[config.mk]
export PLATFORM = asap7
export DESIGN_NAME = conf_int_mul_pipe_apx
export DESIGN_NICKNAME = d
export VERILOG_FILES = /design/src/rtl/conf_int_mul_pkg.sv /design/src/rtl/conf_int_mul_pipe_apx_core.sv /design/src/rtl/conf_int_mul_pipe_apx.sv
export SDC_FILE = /design/constraint.sdc
export NUM_CORES = 1
export LEC_CHECK = 0
export ABC_AREA = 1
export BUFFER_PORTS_ARGS = -buffer_cell BUFx2_ASAP7_75t_R
export CAP_MARGIN = 30
export CORE_AREA = 1.2 1.2 30.2 23.2
export CORNER = TC
export CTS_CLUSTER_SIZE = 14
export DETAILED_ROUTE_END_ITERATION = 8
export DIE_AREA = 0 0 31.4 24.4
export PLACE_DENSITY = 0.64
export SYNTH_ARGS = -nofsm -noshare
export SYNTH_HDL_FRONTEND = slang
export SYNTH_HIERARCHICAL = 1
export SYNTH_MINIMUM_KEEP_SIZE = 0
export SYNTH_SLANG_ARGS = --single-unit
export TNS_END_PERCENT = 100
[constraint.sdc]
# times in ps, capacitances in fF
create_clock -name clk -period 1470 [get_ports clk]
set_clock_uncertainty 20 [all_clocks]
set_input_delay 73.5 -clock clk [delete_from_list [all_inputs] [get_ports clk]]
set_output_delay 73.5 -clock clk [all_outputs]
set_load 3 [all_outputs]
[src/rtl/conf_int_mul_pkg.sv]
// Shared types and helpers for the approximate pipelined integer multiplier.
package conf_int_mul_pkg;

   // Upper bounds that size the shared per-stage record.
   localparam int unsigned MAX_W     = 64;
   localparam int unsigned LVL_MAX_W = 8;

   // Per-stage record: valid, approximation level, sign mode and a data field wide enough for 2W.
   typedef struct packed {
      logic                   valid;
      logic [LVL_MAX_W-1:0]   lvl;
      logic                   sgn;
      logic [2*MAX_W-1:0]     data;
   } stage_t;

   localparam logic [2*MAX_W-1:0] ZERO_RESULT = '0;

   localparam stage_t STAGE_IDLE = '{valid: 1'b0, lvl: '0, sgn: 1'b0, data: ZERO_RESULT};

   // Width of the level field for a given number of levels (never below one bit).
   function automatic int unsigned lvl_w(input int unsigned n);
      return (n <= 1) ? 32'd1 : 32'($clog2(n));
   endfunction

endpackage

[src/rtl/conf_int_mul_pipe_apx_core.sv]
// Combinational W x W multiplier with selectable two's-complement or unsigned operands.
module conf_int_mul_core #(
   parameter int unsigned W = 16
) (
   input  logic [W-1:0]   i_a,
   input  logic [W-1:0]   i_b,
   input  logic           i_is_signed,
   output logic [2*W-1:0] o_p_c
);

   logic [2*W-1:0] w_a_ext;
   logic [2*W-1:0] w_b_ext;

   // Extend both operands to 2W so one unsigned multiply yields the correct low 2W bits in either mode.
   always_comb begin
      if (i_is_signed) begin
         w_a_ext = {{W{i_a[W-1]}}, i_a};
         w_b_ext = {{W{i_b[W-1]}}, i_b};
      end else begin
         w_a_ext = {{W{1'b0}}, i_a};
         w_b_ext = {{W{1'b0}}, i_b};
      end
   end

   assign o_p_c = w_a_ext * w_b_ext;

endmodule

[src/rtl/conf_int_mul_pipe_apx.sv]
// Three-stage approximate integer multiplier: S1 truncates operands, S2 multiplies, S3 realigns.
// Optional macro CONF_INT_MUL_OPCNT_EN adds saturating apx_cnt/acc_cnt completion counters.
module conf_int_mul_pipe_apx
   import conf_int_mul_pkg::*;
#(
   parameter int unsigned DATA_PATH_BITWIDTH = 16,
   parameter int unsigned APX_STEP           = 4,
   parameter int unsigned NUM_APX_LVL        = 4
) (
   input  logic                                clk,
   input  logic                                rst,
   input  logic                                in_valid,
   output logic                                in_ready,
   input  logic [DATA_PATH_BITWIDTH-1:0]       a,
   input  logic [DATA_PATH_BITWIDTH-1:0]       b,
   input  logic [lvl_w(NUM_APX_LVL)-1:0]       apx_lvl,
   input  logic                                is_signed,
   input  logic                                flush,
   output logic                                out_valid,
   input  logic                                out_ready,
   output logic [2*DATA_PATH_BITWIDTH-1:0]     d,
   output logic [lvl_w(NUM_APX_LVL)-1:0]       out_lvl
`ifdef CONF_INT_MUL_OPCNT_EN
   ,
   output logic [31:0]                         apx_cnt,
   output logic [31:0]                         acc_cnt
`endif
);

   localparam int unsigned W  = DATA_PATH_BITWIDTH;
   localparam int unsigned LW = lvl_w(NUM_APX_LVL);
   localparam int unsigned SW = $clog2(2 * W) + 1;

   // Parameter sanity checks at elaboration.
   if (NUM_APX_LVL < 1) begin : g_bad_nlvl
      $error("NUM_APX_LVL must be at least 1");
   end
   if ((NUM_APX_LVL - 1) * APX_STEP >= W) begin : g_bad_step
      $error("(NUM_APX_LVL-1)*APX_STEP must be smaller than DATA_PATH_BITWIDTH");
   end
   if (W > MAX_W) begin : g_bad_width
      $error("DATA_PATH_BITWIDTH exceeds the stage record capacity");
   end
   if (LW > LVL_MAX_W) begin : g_bad_lvlw
      $error("level field exceeds the stage record capacity");
   end

   stage_t            r_s1;
   stage_t            r_s2;
   logic              r_s3_valid;
   logic [LW-1:0]     r_s3_lvl;
   logic [2*W-1:0]    r_s3_d;

   logic              w_adv;
   logic [LW-1:0]     w_lvl_clamped;
   logic [SW-1:0]     w_s1_shift;
   logic [W-1:0]      w_a_t;
   logic [W-1:0]      w_b_t;
   logic [2*W-1:0]    w_s2_ops;
   logic [2*W-1:0]    w_s2_p;
   logic [2*W-1:0]    w_s3_p;
   logic [SW-1:0]     w_s3_shift;
   logic [2*W-1:0]    w_s3_d;

   // The whole pipe moves together; an unconsumed result freezes every stage.
   assign w_adv    = !r_s3_valid || out_ready;
   assign in_ready = w_adv && !flush;

   // Out-of-range levels saturate to the coarsest level.
   always_comb begin
      w_lvl_clamped = apx_lvl;
      if (32'(apx_lvl) >= NUM_APX_LVL) begin
         w_lvl_clamped = LW'(NUM_APX_LVL - 1);
      end
      w_s1_shift = SW'(32'(w_lvl_clamped) * APX_STEP);
   end

   // Drop the low bits of each operand, keeping the sign when operating in two's complement.
   always_comb begin
      if (is_signed) begin
         w_a_t = $signed(a) >>> w_s1_shift;
         w_b_t = $signed(b) >>> w_s1_shift;
      end else begin
         w_a_t = a >> w_s1_shift;
         w_b_t = b >> w_s1_shift;
      end
   end

   // S1 register: truncated operand pair plus its level and sign mode.
   always_ff @(posedge clk or posedge rst) begin
      if (rst) begin
         r_s1 <= STAGE_IDLE;
      end else if (flush) begin
         r_s1.valid <= 1'b0;
      end else if (w_adv) begin
         r_s1.valid <= in_valid;
         if (in_valid) begin
            r_s1.lvl  <= LVL_MAX_W'(w_lvl_clamped);
            r_s1.sgn  <= is_signed;
            r_s1.data <= (2*MAX_W)'({w_a_t, w_b_t});
         end
      end
   end

   assign w_s2_ops = (2*W)'(r_s1.data);

   conf_int_mul_core #(
      .W (W)
   ) u_core (
      .i_a         (w_s2_ops[2*W-1:W]),
      .i_b         (w_s2_ops[W-1:0]),
      .i_is_signed (r_s1.sgn),
      .o_p_c       (w_s2_p)
   );

   // S2 register: raw product of the truncated operands.
   always_ff @(posedge clk or posedge rst) begin
      if (rst) begin
         r_s2 <= STAGE_IDLE;
      end else if (flush) begin
         r_s2.valid <= 1'b0;
      end else if (w_adv) begin
         r_s2.valid <= r_s1.valid;
         if (r_s1.valid) begin
            r_s2.lvl  <= r_s1.lvl;
            r_s2.sgn  <= r_s1.sgn;
            r_s2.data <= (2*MAX_W)'(w_s2_p);
         end
      end
   end

   // Shift the product back to full scale; the vacated 2s LSBs are zero.
   always_comb begin
      w_s3_p     = (2*W)'(r_s2.data);
      w_s3_shift = SW'(32'(r_s2.lvl) * APX_STEP * 2);
      if (r_s2.sgn) begin
         w_s3_d = $signed(w_s3_p) <<< w_s3_shift;
      end else begin
         w_s3_d = w_s3_p << w_s3_shift;
      end
   end

   // S3 register: presented result; only what leaves the block is kept here.
   always_ff @(posedge clk or posedge rst) begin
      if (rst) begin
         r_s3_valid <= 1'b0;
         r_s3_lvl   <= '0;
         r_s3_d     <= (2*W)'(ZERO_RESULT);
      end else if (flush) begin
         r_s3_valid <= 1'b0;
      end else if (w_adv) begin
         r_s3_valid <= r_s2.valid;
         if (r_s2.valid) begin
            r_s3_lvl <= LW'(r_s2.lvl);
            r_s3_d   <= w_s3_d;
         end
      end
   end

   assign out_valid = r_s3_valid;
   assign d         = r_s3_d;
   assign out_lvl   = r_s3_lvl;

`ifdef CONF_INT_MUL_OPCNT_EN
   logic [31:0] r_apx_cnt;
   logic [31:0] r_acc_cnt;

   // Saturating counts of completed approximate and exact output transfers.
   always_ff @(posedge clk or posedge rst) begin
      if (rst) begin
         r_apx_cnt <= '0;
         r_acc_cnt <= '0;
      end else if (flush) begin
         r_apx_cnt <= '0;
         r_acc_cnt <= '0;
      end else if (r_s3_valid && out_ready) begin
         if (r_s3_lvl != '0) begin
            if (r_apx_cnt != '1) r_apx_cnt <= r_apx_cnt + 32'd1;
         end else begin
            if (r_acc_cnt != '1) r_acc_cnt <= r_acc_cnt + 32'd1;
         end
      end
   end

   assign apx_cnt = r_apx_cnt;
   assign acc_cnt = r_acc_cnt;
`endif

endmodule
[asap7_excerpts/config.mk]
# Some lines of asap7/config.mk
# The design's config.mk overrides what is set with ?=.
export DONT_USE_CELLS          = *x1p*_ASAP7* *xp*_ASAP7*
export DONT_USE_CELLS          += SDF* ICG*
export IO_PLACER_H             ?= M4
export IO_PLACER_V             ?= M5
export MIN_ROUTING_LAYER       ?= M2
export MIN_CLK_ROUTING_LAYER   ?= M4
export MAX_ROUTING_LAYER       ?= M7
[asap7_excerpts/tech.lef]
# Some lines of asap7/lef/asap7_tech_1x_201209.lef
LAYER M2
  TYPE ROUTING ;
  DIRECTION HORIZONTAL ;
  WIDTH 0.018 ;
  PITCH 0.045 0.036 ;
END M2
LAYER M3
  TYPE ROUTING ;
  DIRECTION VERTICAL ;
  PITCH 0.036 ;
  WIDTH 0.018 ;
END M3
LAYER M4
  TYPE ROUTING ;
  DIRECTION HORIZONTAL ;
  PITCH 0.048 ;
  WIDTH 0.024 ;
END M4
LAYER M5
  TYPE ROUTING ;
  DIRECTION VERTICAL ;
  PITCH 0.048 ;
  WIDTH 0.024 ;
END M5
LAYER M6
  TYPE ROUTING ;
  DIRECTION HORIZONTAL ;
  PITCH 0.064 ;
  WIDTH 0.032 ;
END M6
LAYER M7
  TYPE ROUTING ;
  DIRECTION VERTICAL ;
  PITCH 0.064 ;
  WIDTH 0.032 ;
  TYPE ROUTING ;
  DIRECTION VERTICAL ;
END M7
# Some lines of asap7/lef/asap7sc7p5t_28_R_1x_220121a.lef
SITE asap7sc7p5t
  CLASS CORE ;
  SIZE 0.054 BY 0.270 ;
END asap7sc7p5t
[asap7_excerpts/setRC.tcl]
# Some lines of asap7/setRC.tcl
# kohm/um and fF/um, for estimates until the routed wires are extracted.
set_layer_rc -layer M2 -resistance 4.62311E-02 -capacitance 1.84542E-01
set_layer_rc -layer M3 -resistance 3.63251E-02 -capacitance 1.53955E-01
set_layer_rc -layer M4 -resistance 2.03083E-02 -capacitance 1.89434E-01
set_layer_rc -layer M5 -resistance 1.93005E-02 -capacitance 1.71593E-01
set_layer_rc -layer M6 -resistance 1.18619E-02 -capacitance 1.76146E-01
set_layer_rc -layer M7 -resistance 1.25311E-02 -capacitance 1.47030E-01
set_wire_rc -signal -resistance 3.23151E-02 -capacitance 1.73323E-01
set_wire_rc -clock -resistance 5.13971E-02 -capacitance 1.44549E-01
[asap7_excerpts/cells.lib]
/* Excerpt of the cell library that the flow read, with its values unchanged. Cells: for some kinds
   of gate, the type with the most total area after synthesis of the first run. Some cells of the
   worst setup path after layout of the first run are included. Delay tables are given for some arcs
   of that path, cut to the rows and columns near its slews and loads. Of an arc's conditions, only
   those that set its delay on the path are kept. Units and nominal conditions, the same in each
   file, are given once. Other cells, attributes and tables are omitted. */
/* asap7/lib/NLDM/asap7sc7p5t_INVBUF_RVT_TT_nldm_220122.lib.gz */
library (asap7sc7p5t_INVBUF_RVT_TT_nldm_211120) {
  delay_model : table_lookup;
  capacitive_load_unit (1,ff);
  leakage_power_unit : "1pW";
  time_unit : "1ps";
  voltage_unit : "1V";
  nom_temperature : 25;
  nom_voltage : 0.7;
  operating_conditions (PVT_0P7V_25C) {
    process : 1;
    temperature : 25;
    voltage : 0.7;
  }
  lu_table_template (delay_template_7x7_x1) {
    variable_1 : input_net_transition;
    variable_2 : total_output_net_capacitance;
  }
  cell (INVx1_ASAP7_75t_R) {
    area : 0.04374;
    leakage_power () {
      value : 51.1588;
    }
    pin (Y) {
      direction : output;
      function : "!A";
      max_capacitance : 46.08;
      timing () {
        related_pin : "A";
        timing_sense : negative_unate;
        timing_type : combinational;
        cell_fall (delay_template_7x7_x1) {
          index_1 ("80, 160, 320");
          index_2 ("0.72, 1.44, 2.88, 5.76");
          values ( \
            "17.3575, 23.7179, 33.1966, 47.1425", \
            "22.5185, 31.2389, 44.3655, 63.7283", \
            "28.6074, 40.4989, 58.5851, 85.3283" \
          );
        }
      }
    }
    pin (A) {
      direction : input;
      capacitance : 0.619928;
    }
  }
}
/* asap7/lib/NLDM/asap7sc7p5t_SEQ_RVT_TT_nldm_220123.lib */
library (asap7sc7p5t_SEQ_RVT_TT_nldm_220123) {
  lu_table_template (delay_template_7x7) {
    variable_1 : input_net_transition;
    variable_2 : total_output_net_capacitance;
  }
  cell (DFFASRHQNx1_ASAP7_75t_R) {
    area : 0.37908;
    leakage_power () {
      value : 288.555;
    }
    pin (QN) {
      direction : output;
      function : "IQN";
      max_capacitance : 46.08;
      timing () {
        related_pin : "CLK";
        timing_sense : non_unate;
        timing_type : rising_edge;
        cell_fall (delay_template_7x7) {
          index_1 ("20, 40");
          index_2 ("0.72, 1.44, 2.88");
          values ( \
            "57.3852, 63.2169, 72.3062", \
            "63.0432, 68.8819, 77.9739" \
          );
        }
      }
    }
    pin (CLK) {
      direction : input;
      capacitance : 0.462899;
    }
    pin (D) {
      direction : input;
      capacitance : 0.561679;
    }
    pin (RESETN) {
      direction : input;
      capacitance : 0.73979;
    }
    pin (SETN) {
      direction : input;
      capacitance : 1.07945;
    }
    ff (IQN,IQNN) {
      clear : "!SETN";
      clocked_on : "CLK";
      next_state : "!D";
      preset : "!RESETN";
    }
  }
}
/* asap7/lib/NLDM/asap7sc7p5t_SIMPLE_RVT_TT_nldm_211120.lib.gz */
library (asap7sc7p5t_SIMPLE_RVT_TT_nldm_211120) {
  lu_table_template (delay_template_7x7_x1) {
    variable_1 : input_net_transition;
    variable_2 : total_output_net_capacitance;
  }
  cell (FAx1_ASAP7_75t_R) {
    area : 0.20412;
    leakage_power () {
      value : 212.189;
    }
    pin (CON) {
      direction : output;
      function : "(!A * !B) + (!A * !CI) + (!B * !CI)";
      max_capacitance : 46.08;
    }
    pin (SN) {
      direction : output;
      function : "(A * B * !CI) + (A * !B * CI) + (!A * B * CI) + (!A * !B * !CI)";
      max_capacitance : 46.08;
      timing () {
        related_pin : "CON";
        timing_sense : negative_unate;
        timing_type : combinational_fall;
        when : "(A * B * !CI)";
        cell_fall (delay_template_7x7_x1) {
          index_1 ("40, 80");
          index_2 ("0.72, 1.44");
          values ( \
            "18.2866, 23.1746", \
            "23.8213, 30.5483" \
          );
        }
      }
    }
    pin (A) {
      direction : input;
      capacitance : 1.82696;
    }
    pin (B) {
      direction : input;
      capacitance : 1.99671;
    }
    pin (CI) {
      direction : input;
      capacitance : 1.49446;
    }
  }
  cell (NAND2x1_ASAP7_75t_R) {
    area : 0.08748;
    pin (Y) {
      direction : output;
      function : "(!A) + (!B)";
      max_capacitance : 46.08;
      timing () {
        related_pin : "A";
        timing_sense : negative_unate;
        timing_type : combinational;
        cell_rise (delay_template_7x7_x1) {
          index_1 ("20, 40");
          index_2 ("0.72, 1.44, 2.88");
          values ( \
            "15.7507, 18.7545, 24.5881", \
            "21.3315, 25.3203, 32.1452" \
          );
        }
      }
    }
    pin (A) {
      direction : input;
      capacitance : 0.990183;
    }
    pin (B) {
      direction : input;
      capacitance : 0.990331;
    }
  }
  cell (XOR2x2_ASAP7_75t_R) {
    area : 0.16038;
    leakage_power () {
      value : 239.295;
    }
    pin (Y) {
      direction : output;
      function : "(A * !B) + (!A * B)";
      max_capacitance : 92.16;
    }
    pin (A) {
      direction : input;
      capacitance : 0.920837;
    }
    pin (B) {
      direction : input;
      capacitance : 0.972031;
    }
  }
}
# Cells and area after synthesis of the first run, for the excerpt's cell types
# synth_cells_by_type
lib_cell	n	area_um2
FAx1	310	63.277
DFFASRHQNx1	106	40.182
XOR2x2	184	29.510
INVx1	650	28.431
NAND2x1	144	12.597
other types (31)	1031	100.500
total	2425	274.498

# Slew, load and delay along the final worst setup path of the first run
# Extracted parasitics: loads include the wires, and delays are computed at the effective capacitance, not at the whole load.
# layout_path_start
path_type	register to register
launch_clk_at_ps	60.5
# layout_path_arcs
lib_cell	arc	edges	input_wire_delay_ps	in_slew_ps	fanout	output_load_fF	arc_delay_ps
DFFASRHQNx1	CLK to QN	rise to fall	0.0	24.7	2	1.72	66.3
INVx1	A to Y	fall to rise	0.1	30.0	26	20.29	90.0
AND2x2	B to Y	rise to rise	6.3	193.2	4	3.75	52.9
NAND2x1	B to Y	rise to fall	0.1	25.7	1	1.87	15.7
FAx1	A to CON	fall to rise	0.1	33.4	4	5.82	67.6
INVx1	A to Y	rise to fall	0.6	120.6	1	1.56	28.5
FAx1	CI to SN	fall to fall	0.1	34.3	2	2.87	85.8
INVx1	A to Y	fall to rise	0.3	87.7	4	6.88	60.7
FAx1	CI to SN	rise to fall	0.7	78.4	1	2.15	85.6
FAx1	A to CON	fall to rise	0.2	69.3	1	1.61	42.9
FAx1	CON to SN	rise to fall	0.0	61.2	1	0.84	22.2
INVx1	A to Y	fall to rise	0.1	41.8	1	2.19	24.9
[4 not listed]	n/a	n/a	n/a	n/a	n/a	n/a	n/a
FAx1	CON to SN	rise to fall	0.0	54.5	1	0.73	20.3
INVx1	A to Y	fall to rise	0.1	26.9	1	1.88	19.1
FAx1	A to SN	rise to fall	0.1	23.4	1	2.13	69.1
FAx1	A to SN	fall to rise	0.3	67.3	2	2.00	71.2
XNOR2x2	B to Y	rise to fall	0.2	73.9	4	3.97	52.7
NAND2x1	A to Y	fall to rise	0.2	22.1	2	1.79	20.8
NOR2x1	A to Y	rise to fall	0.2	24.3	2	2.21	20.3
NAND2x1	A to Y	fall to rise	0.2	23.1	1	0.51	15.7
OA211x2	B to Y	rise to rise	0.0	14.7	1	1.36	29.0
OAI21x1	B to Y	rise to fall	0.1	13.9	1	1.64	13.6
XOR2x1	A to Y	fall to fall	0.1	19.8	1	0.61	26.3
AO21x1	A1 to Y	fall to fall	0.0	12.2	1	0.65	21.6
# layout_path_end
arrival_ps	1197.0
t_required_ps	1506.1
setup_slack_ps	309.1

==> results, run 1 <==
- The run finished with clean final reports.
- The number of setup buffers added after CTS is 0.
- For this run, the top clock speed supported by timing is 861 MHz.
- The site row count is 80.
- The length of the first detailed-routing pass in iterations is 4.
- The final-report hold violation count is 0.
- The startpoint type of the worst setup path is a register.
- The first global-routing pass estimated 8.85 mm of wire.
- The count of inserted antenna diode cells is 0.
- In this run, post-CTS repair resized a total of 0 instances.
- The maximum root-to-sink buffer count is 2.
- STA classifies the critical path endpoint as a register.
- For this run, the leading register cell type out of synthesis is DFFASRHQNx1.
- After the flow finishes, the layout carries non-filler instances totaling 2724.
- The total routing usage reported by global routing is 8.81%.
- The leftover overflow at the end of global routing is 0.
- The average wire per standard cell is 1.99 µm.
- The iteration-0 DRC count of the detailed router is 496.
- The number of global-route vias before repair was 16900.
- The placer's final routability congestion estimate is 0.612.
- The critical path in this run is classified as reg -> reg.
- The M4 wirelength from detailed routing is 711 µm.
- The final-report max-slew violation count is 0.
- In this run the worst path has a maximum fanout of 26.
- The flip-flop and latch count after synthesis is 106.
- Of all flip-flops after synthesis, the portion carrying an async set or reset was 100%.
- The final-layout setup total negative slack is 0 ps.
- The fraction of the cycle the final worst path needs is 79.0%.
- The core footprint is 625 µm².
- Compared with the post-synthesis result, the final layout area differs by 4.47%.
- The I/O pin total is 76.
- The final wirelength is 5.41 mm.
- Entering global routing, the biggest net connects 70 pins.
- In this run, CTS created clock tree buffers numbering 9.
- At the pin with the least slew margin, the transition time is 246 ps.
- The cell area after synthesis is 274 µm².
- In the synthesized netlist, the number of instances is 2425.
- The M3 layer wire length in the routed design is 2.40 mm.
- Synthesis instantiated 36 different standard cells from the library.
- Setup violations remaining at the end of the flow were counted as 0.
- The clock edge transition at the registers on the reported setup and hold paths is 25 ps.
- The total placed cells including tap cells is 2706.
- The data arrival time of the critical path is 1197 ps.
- The number of vias per cell is 6.59.
- The total via count in the routed design is 17900.
- Setup repair after global routing left no endpoint under its margin.
- The cell at the root of the clock tree is BUFx8.
- The clock sink count is 106.
- The worst slew margin relative to its limit is 23.2%.
- In this run the mean area of a mapped cell was 0.113 µm².
- The post-detailed-route count of antenna-violating nets is 0.
- The die outline width is 31.4 µm.
- The later pin in the worst-skew pair is clocked with a latency of 62 ps.
- The die covers 766 µm².
- The TritonCTS clock tree is built.
- The worst hold-check slack is 21.6 ps.
- The count of synthesis-stage warnings from yosys is 33.
- The worst path in the final design needs a cycle of 1161 ps, including I/O delays and setup.
- The filler cells instantiated in the layout total 3171.
- The worst min-delay path category is in -> reg.
- The fraction of final layout cells sized beyond drive strength 1 is 26.4%.
- The share of synthesized area occupied by flip-flops and latches is 14.6%.
- The wire length on M2 is 2.27 mm.
- For this configuration, the core starts out at a cell density of 43.9%.
- The number of maximum-capacitance constraint violations is 0.
- The data required time at the worst endpoint is 1506 ps.
- The number of buffers inserted by port buffering is 75.
- The vertical die dimension is 24.4 µm.
- The final routed DRC violation total is 0.
- Detailed placement finished with a half-perimeter wire length of 4.55 mm.
- The number of hold buffers added after CTS was 0.
- The layout net count is 2868.
- CTS built an H-tree with a depth of 3.
- The post-route core utilization is 45.9%.
## layer usage
metal | up-vias | global-route usage, % | share of wire [%]
M7 | - | 0 | 0
M1 | 6415 | - | -
M6 | 0 | 0 | 0
M3 | 1151 | 15.8 | 44
M2 | 10300 | 23.9 | 42
M4 | 42 | 2.90 | 13
M5 | 0 | 0.597 | 0.57
## synthesized netlist by cell type (15+ instances only)
cell type	count	area [µm²]
AND2x2	306	26.8
AND3x1	34	2.97
AO21x1	88	7.70
AO32x1	15	1.75
AOI21x1	97	11.3
BUFx2	100	7.29
DFFASRHQNx1	106	40.2
FAx1	310	63.3
INVx1	650	28.4
NAND2x1	144	12.6
NOR2x1	165	14.4
OAI21x1	110	12.8
XNOR2x2	25	4.01
XOR2x2	184	29.5
## cells by family after synthesis
| family | share of synthesized area [%] |
|---|---|
| compound gates | 13.4 |
| xor+xnor | 12.7 |
| fa+ha+maj | 23.5 |
| buf+inv | 13.6 |
| flops | 14.6 |
| other cells | 0.0159 |
| simple gates | 22.1 |
## metrics by stage
stage	instance area (µm²)	setup slack (ps)
final	287	309
after global routing	287	268
after CTS	286	316
after detailed placement	283	318
after global placement	283	334
after floorplan	279	413
## worst max-delay path: stages, from the launching register on
cell and delay, ps:
DFFASRHQNx1 66, INVx1 90, AND2x2 53, NAND2x1 16, FAx1 68, INVx1 28, FAx1 86, INVx1 61
FAx1 86, FAx1 65, INVx1 25, FAx1 49, INVx1 20, FAx1 55, INVx1 19, FAx1 69
FAx1 71, XNOR2x2 53, NAND2x1 21, NOR2x1 20, NAND2x1 16, OA211x2 29, OAI21x1 14, XOR2x1 26
AO21x1 22
## path summary, 6_finish.rpt
kind / from / to / slack, ps / cells past startpoint
max: r_s1[128] / r_s2[31] / 309 / 24
min: is_signed / r_s1[128] / 22 / 2
max reg2reg: r_s1[128] / r_s2[31] / 309 / 24
min reg2reg: out_lvl[0] / out_lvl[0] / 50 / 2
max in group asynchronous: rst / r_s2[129] / 1246 / 3
min in group asynchronous: rst / r_s2[5] / 33 / 2
## flip-flops by register name, summed over array words and instances (netlist names)
register,count
d,32
r_s1,36
out_lvl,2
out_valid,1
r_s2,35
## final cells by class
cell class	count	area, µm²	area share, %
Tap cell	201	5.86	2.04
Clock buffer	9	1.57	0.549
Sequential cell	106	40.2	14.0
Tie cell	106	4.64	1.62
Timing Repair Buffer	88	7.19	2.51
Inverter	655	28.8	10.0
Clock inverter	7	1.56	0.544
Multi-Input combinational cell	1552	197	68.7
## placed cells by master (no fill, tap or decap), types with 10 or more instances in the layout
master         n
BUFx2         75
OAI21x1      110
AND2x2       306
AO21x1        88
DFFASRHQNx1  106
NOR2x1       165
INVx1        649
AOI21x1       97
XNOR2x2       25
NAND2x1      144
FAx1         310
XOR2x2       184
AO32x1        15
OA21x2        10
AND3x1        34
BUFx3         11
TIEHIx1      106
Power of run 1 is not shown: default switching activity piles up to over one toggle a cycle in this logic, so the estimate is an artifact.
==> run 2: changes to the inputs <==
==> constraint.sdc (replaced) <==
# times in ps, capacitances in fF
create_clock -name clk -period 1120 [get_ports clk]
set_clock_uncertainty 20 [all_clocks]
set_input_delay 56 -clock clk [delete_from_list [all_inputs] [get_ports clk]]
set_output_delay 56 -clock clk [all_outputs]
set_load 3 [all_outputs]
==> run 2 against run 1 <==
Effect of this change:
- non-clock buffer count grew 30
- final area increased by 0.64%
- critical path depth grew 2
- fmax rose by 8.1%
- via count increased by 0.51%
- register-to-register slack lost 260 ps
- flip-flop and latch count unchanged
==> results, run 2 (synthesized netlist as in run 1, its figures left out) <==
- The number of buffers inserted by post-CTS setup repair is 0 (unchanged).
- The pin count of the biggest net entering global routing came to 60 (was 70).
- The smallest setup slack after layout was 46.4 ps (was 309 ps).
- The site row count is 80 (unchanged).
- The most common cell after layout, fill and taps aside is INVx1 (unchanged).
- The setup slack at placement was 30.7 ps (was 318 ps).
- The average wire per standard cell is 2.00 µm (was 1.99 µm).
- The clock sink count is 106 (unchanged).
- The cell at the root of the clock tree was BUFx8 (unchanged).
- The area overhead of the layout relative to synthesis is 5.13% (was 4.47%).
- The number of setup violations in the final report was 0 (unchanged).
- Most used cells in the layout excluding fill and tap cells: INVx1, FAx1, AND2x2, XOR2x2, NOR2x1 (unchanged).
- The count of inserted antenna diode cells is 0 (unchanged).
- The data required time at the worst endpoint is 1143 ps (was 1506 ps).
- The number of global-route vias before repair was 17000 (was 16900).
- The minimum clock period after layout is 1074 ps (was 1161 ps).
- Setup repair after global routing missed its margin: false (unchanged).
- The highest fanout seen on the critical path was 12 (was 26).
- The detailed-placement wirelength estimate is 4.68 mm (was 4.55 mm).
- The total placed cells including tap cells was 2736 (was 2706).
- The vertical die dimension is 24.4 µm (unchanged).
- The fraction of the cycle the final worst path needs came to 95.9% (was 79.0%).
- The post-detailed-route count of antenna-violating nets is 0 (unchanged).
- The number of vias per cell is 6.55 (was 6.59).
- The core footprint was 625 µm² (unchanged).
- The iteration-0 DRC count of the detailed router is 577 (was 496).
- The total routing usage reported by global routing is 8.97% (was 8.81%).
- The clock edge transition at the registers on the reported setup and hold paths was 25 ps (about the same).
- The highest attainable clock frequency is 931 MHz (was 861 MHz).
- The layout net count is 2898 (was 2868).
- The startpoint type of the worst setup path is a register (unchanged).
- The number of buffers inserted during clock tree synthesis was 9 (unchanged).
- The total die area is 766 µm² (unchanged).
- The die outline width is 31.4 µm (unchanged).
- The final-report max-slew violation count is 0 (unchanged).
- The maximum root-to-sink buffer count was 2 (unchanged).
- The final wirelength is 5.51 mm (was 5.41 mm).
- The critical register-to-register path startpoint is r_s1[128] (unchanged).
- The worst min-delay path category is in -> async (was in -> reg).
- The placer's final routability congestion estimate is 0.591 (was 0.612).
- The transition at the pin with the smallest max-transition slack is 259 ps (was 246 ps).
- The final standard cell count with taps included and fillers excluded is 2754 (was 2724).
- The first-pass GRT wire length is 8.93 mm (was 8.85 mm).
- The endpoint type of the worst setup path is a register (unchanged).
- The flip-flop count of the largest register after layout came to 36 (unchanged).
- The worst hold-check slack came to 3.75 ps (was 21.6 ps).
- The end of the worst register-to-register path is r_s2[31] (unchanged).
- The initial core utilization is 43.9% (unchanged).
- The TritonCTS clock tree is built (unchanged).
- The data arrival time of the critical path was 1097 ps (was 1197 ps).
- The critical path launch point was r_s1[128] (unchanged).
- The slack of the worst reg-to-reg path came to 46 ps (was 309 ps).
- The number of inserted filler cells in the final layout was 3259 (was 3171).
- The number of buffers inserted by port buffering came to 75 (unchanged).
- The final routed DRC violation total is 0 (unchanged).
- The worst reg-to-reg path cell count is 26 (was 24).
- The total via count in the routed design is 18000 (was 17900).
- The critical path class is reg -> reg (unchanged).
- The I/O pin total was 76 (unchanged).
- The final-report hold violation count was 0 (unchanged).
- The latest clock arrival within the worst-skew pair is 63 ps (was 62 ps).
- The worst slew margin relative to its limit came to 19.2% (was 23.2%).
- The register with the highest flop count is r_s1 (unchanged).
- The length of the first detailed-routing pass in iterations was 5 (was 4).
- Status: completed (unchanged).
- The number of levels the H-tree was split into was 3 (unchanged).
- The number of maximum-capacitance constraint violations is 0 (unchanged).
- The final-layout setup total negative slack came to 0 ps (unchanged).
- The fraction of final layout cells sized beyond drive strength 1 is 27.3% (was 26.4%).
- The worst setup path endpoint is r_s2[31] (unchanged).
- The leftover overflow at the end of global routing was 0 (unchanged).
run 2: layout make-up:
| class | instances | area, µm² | share of cell area (%) |
|---|---|---|---|
| tap | 201 | 5.86 | 2.03 |
| clock buffer | 9 | 1.57 | 0.546 |
| timing repair buffer | 118 | 9.45 | 3.27 |
| clock inverter | 7 | 1.11 | 0.384 |
| tie | 106 | 4.64 | 1.61 |
| multi-input combinational | 1552 | 197 | 68.2 |
| inverter | 655 | 28.8 | 9.99 |
| sequential | 106 | 40.2 | 13.9 |
run 2: how the worst min path moves through the flow:
stage                  to  slack [ps]  cells after the start
3_3_place_gp   out_lvl[0]          50                      2
2_1_floorplan   r_s1[128]          44                      1
4_1_cts         r_s1[128]         0.2                      2
6_report          r_s2[6]           4                      2
5_1_grt             d[18]           4                      2
3_5_place_dp   out_lvl[1]          51                      2
run 2: per-stage QoR:
step | util (%) | area (µm²)
after global routing | 46.2 | 289
after floorplan | - | 279
after global placement | 45.7 | 285
after CTS | 46.1 | 288
after detailed placement | 45.7 | 285
final | 46.2 | 289
run 2: worst max-delay path, cell delays in order (launching register included):
cell and delay (ps):
DFFASRHQNx1 72, INVx2 33, BUFx3 35, AND3x1 45, INVx1 30, FAx1 101
INVx1 47, FAx1 70, XNOR2x2 47, FAx1 43, INVx1 23, FAx1 48
INVx1 22, FAx1 40, INVx1 19, FAx1 55, INVx1 19, FAx1 70
XOR2x2 57, AND2x2 22, INVx1 13, NOR2x1 19, NAND2x1 10, OA211x2 37
OAI21x1 11, XOR2x1 23, AO21x1 19
run 2: metal layers:
layer	vias to the layer above	wire length [µm]	track usage, %
M7	-	0	0
M6	0	0	0
M5	0	44	0.793
M4	40	746	3.03
M3	1145	2410	15.9
M2	10400	2300	24.3
M1	6475	-	-
run 2: repair_timing:
item	4_1_cts	5_1_grt
endpoints found under the setup margin	0	2
hold buffers	0	1
hold endpoints to repair	0	1
gates resized for setup	0	1
Power of run 2 is left out for the same reason.
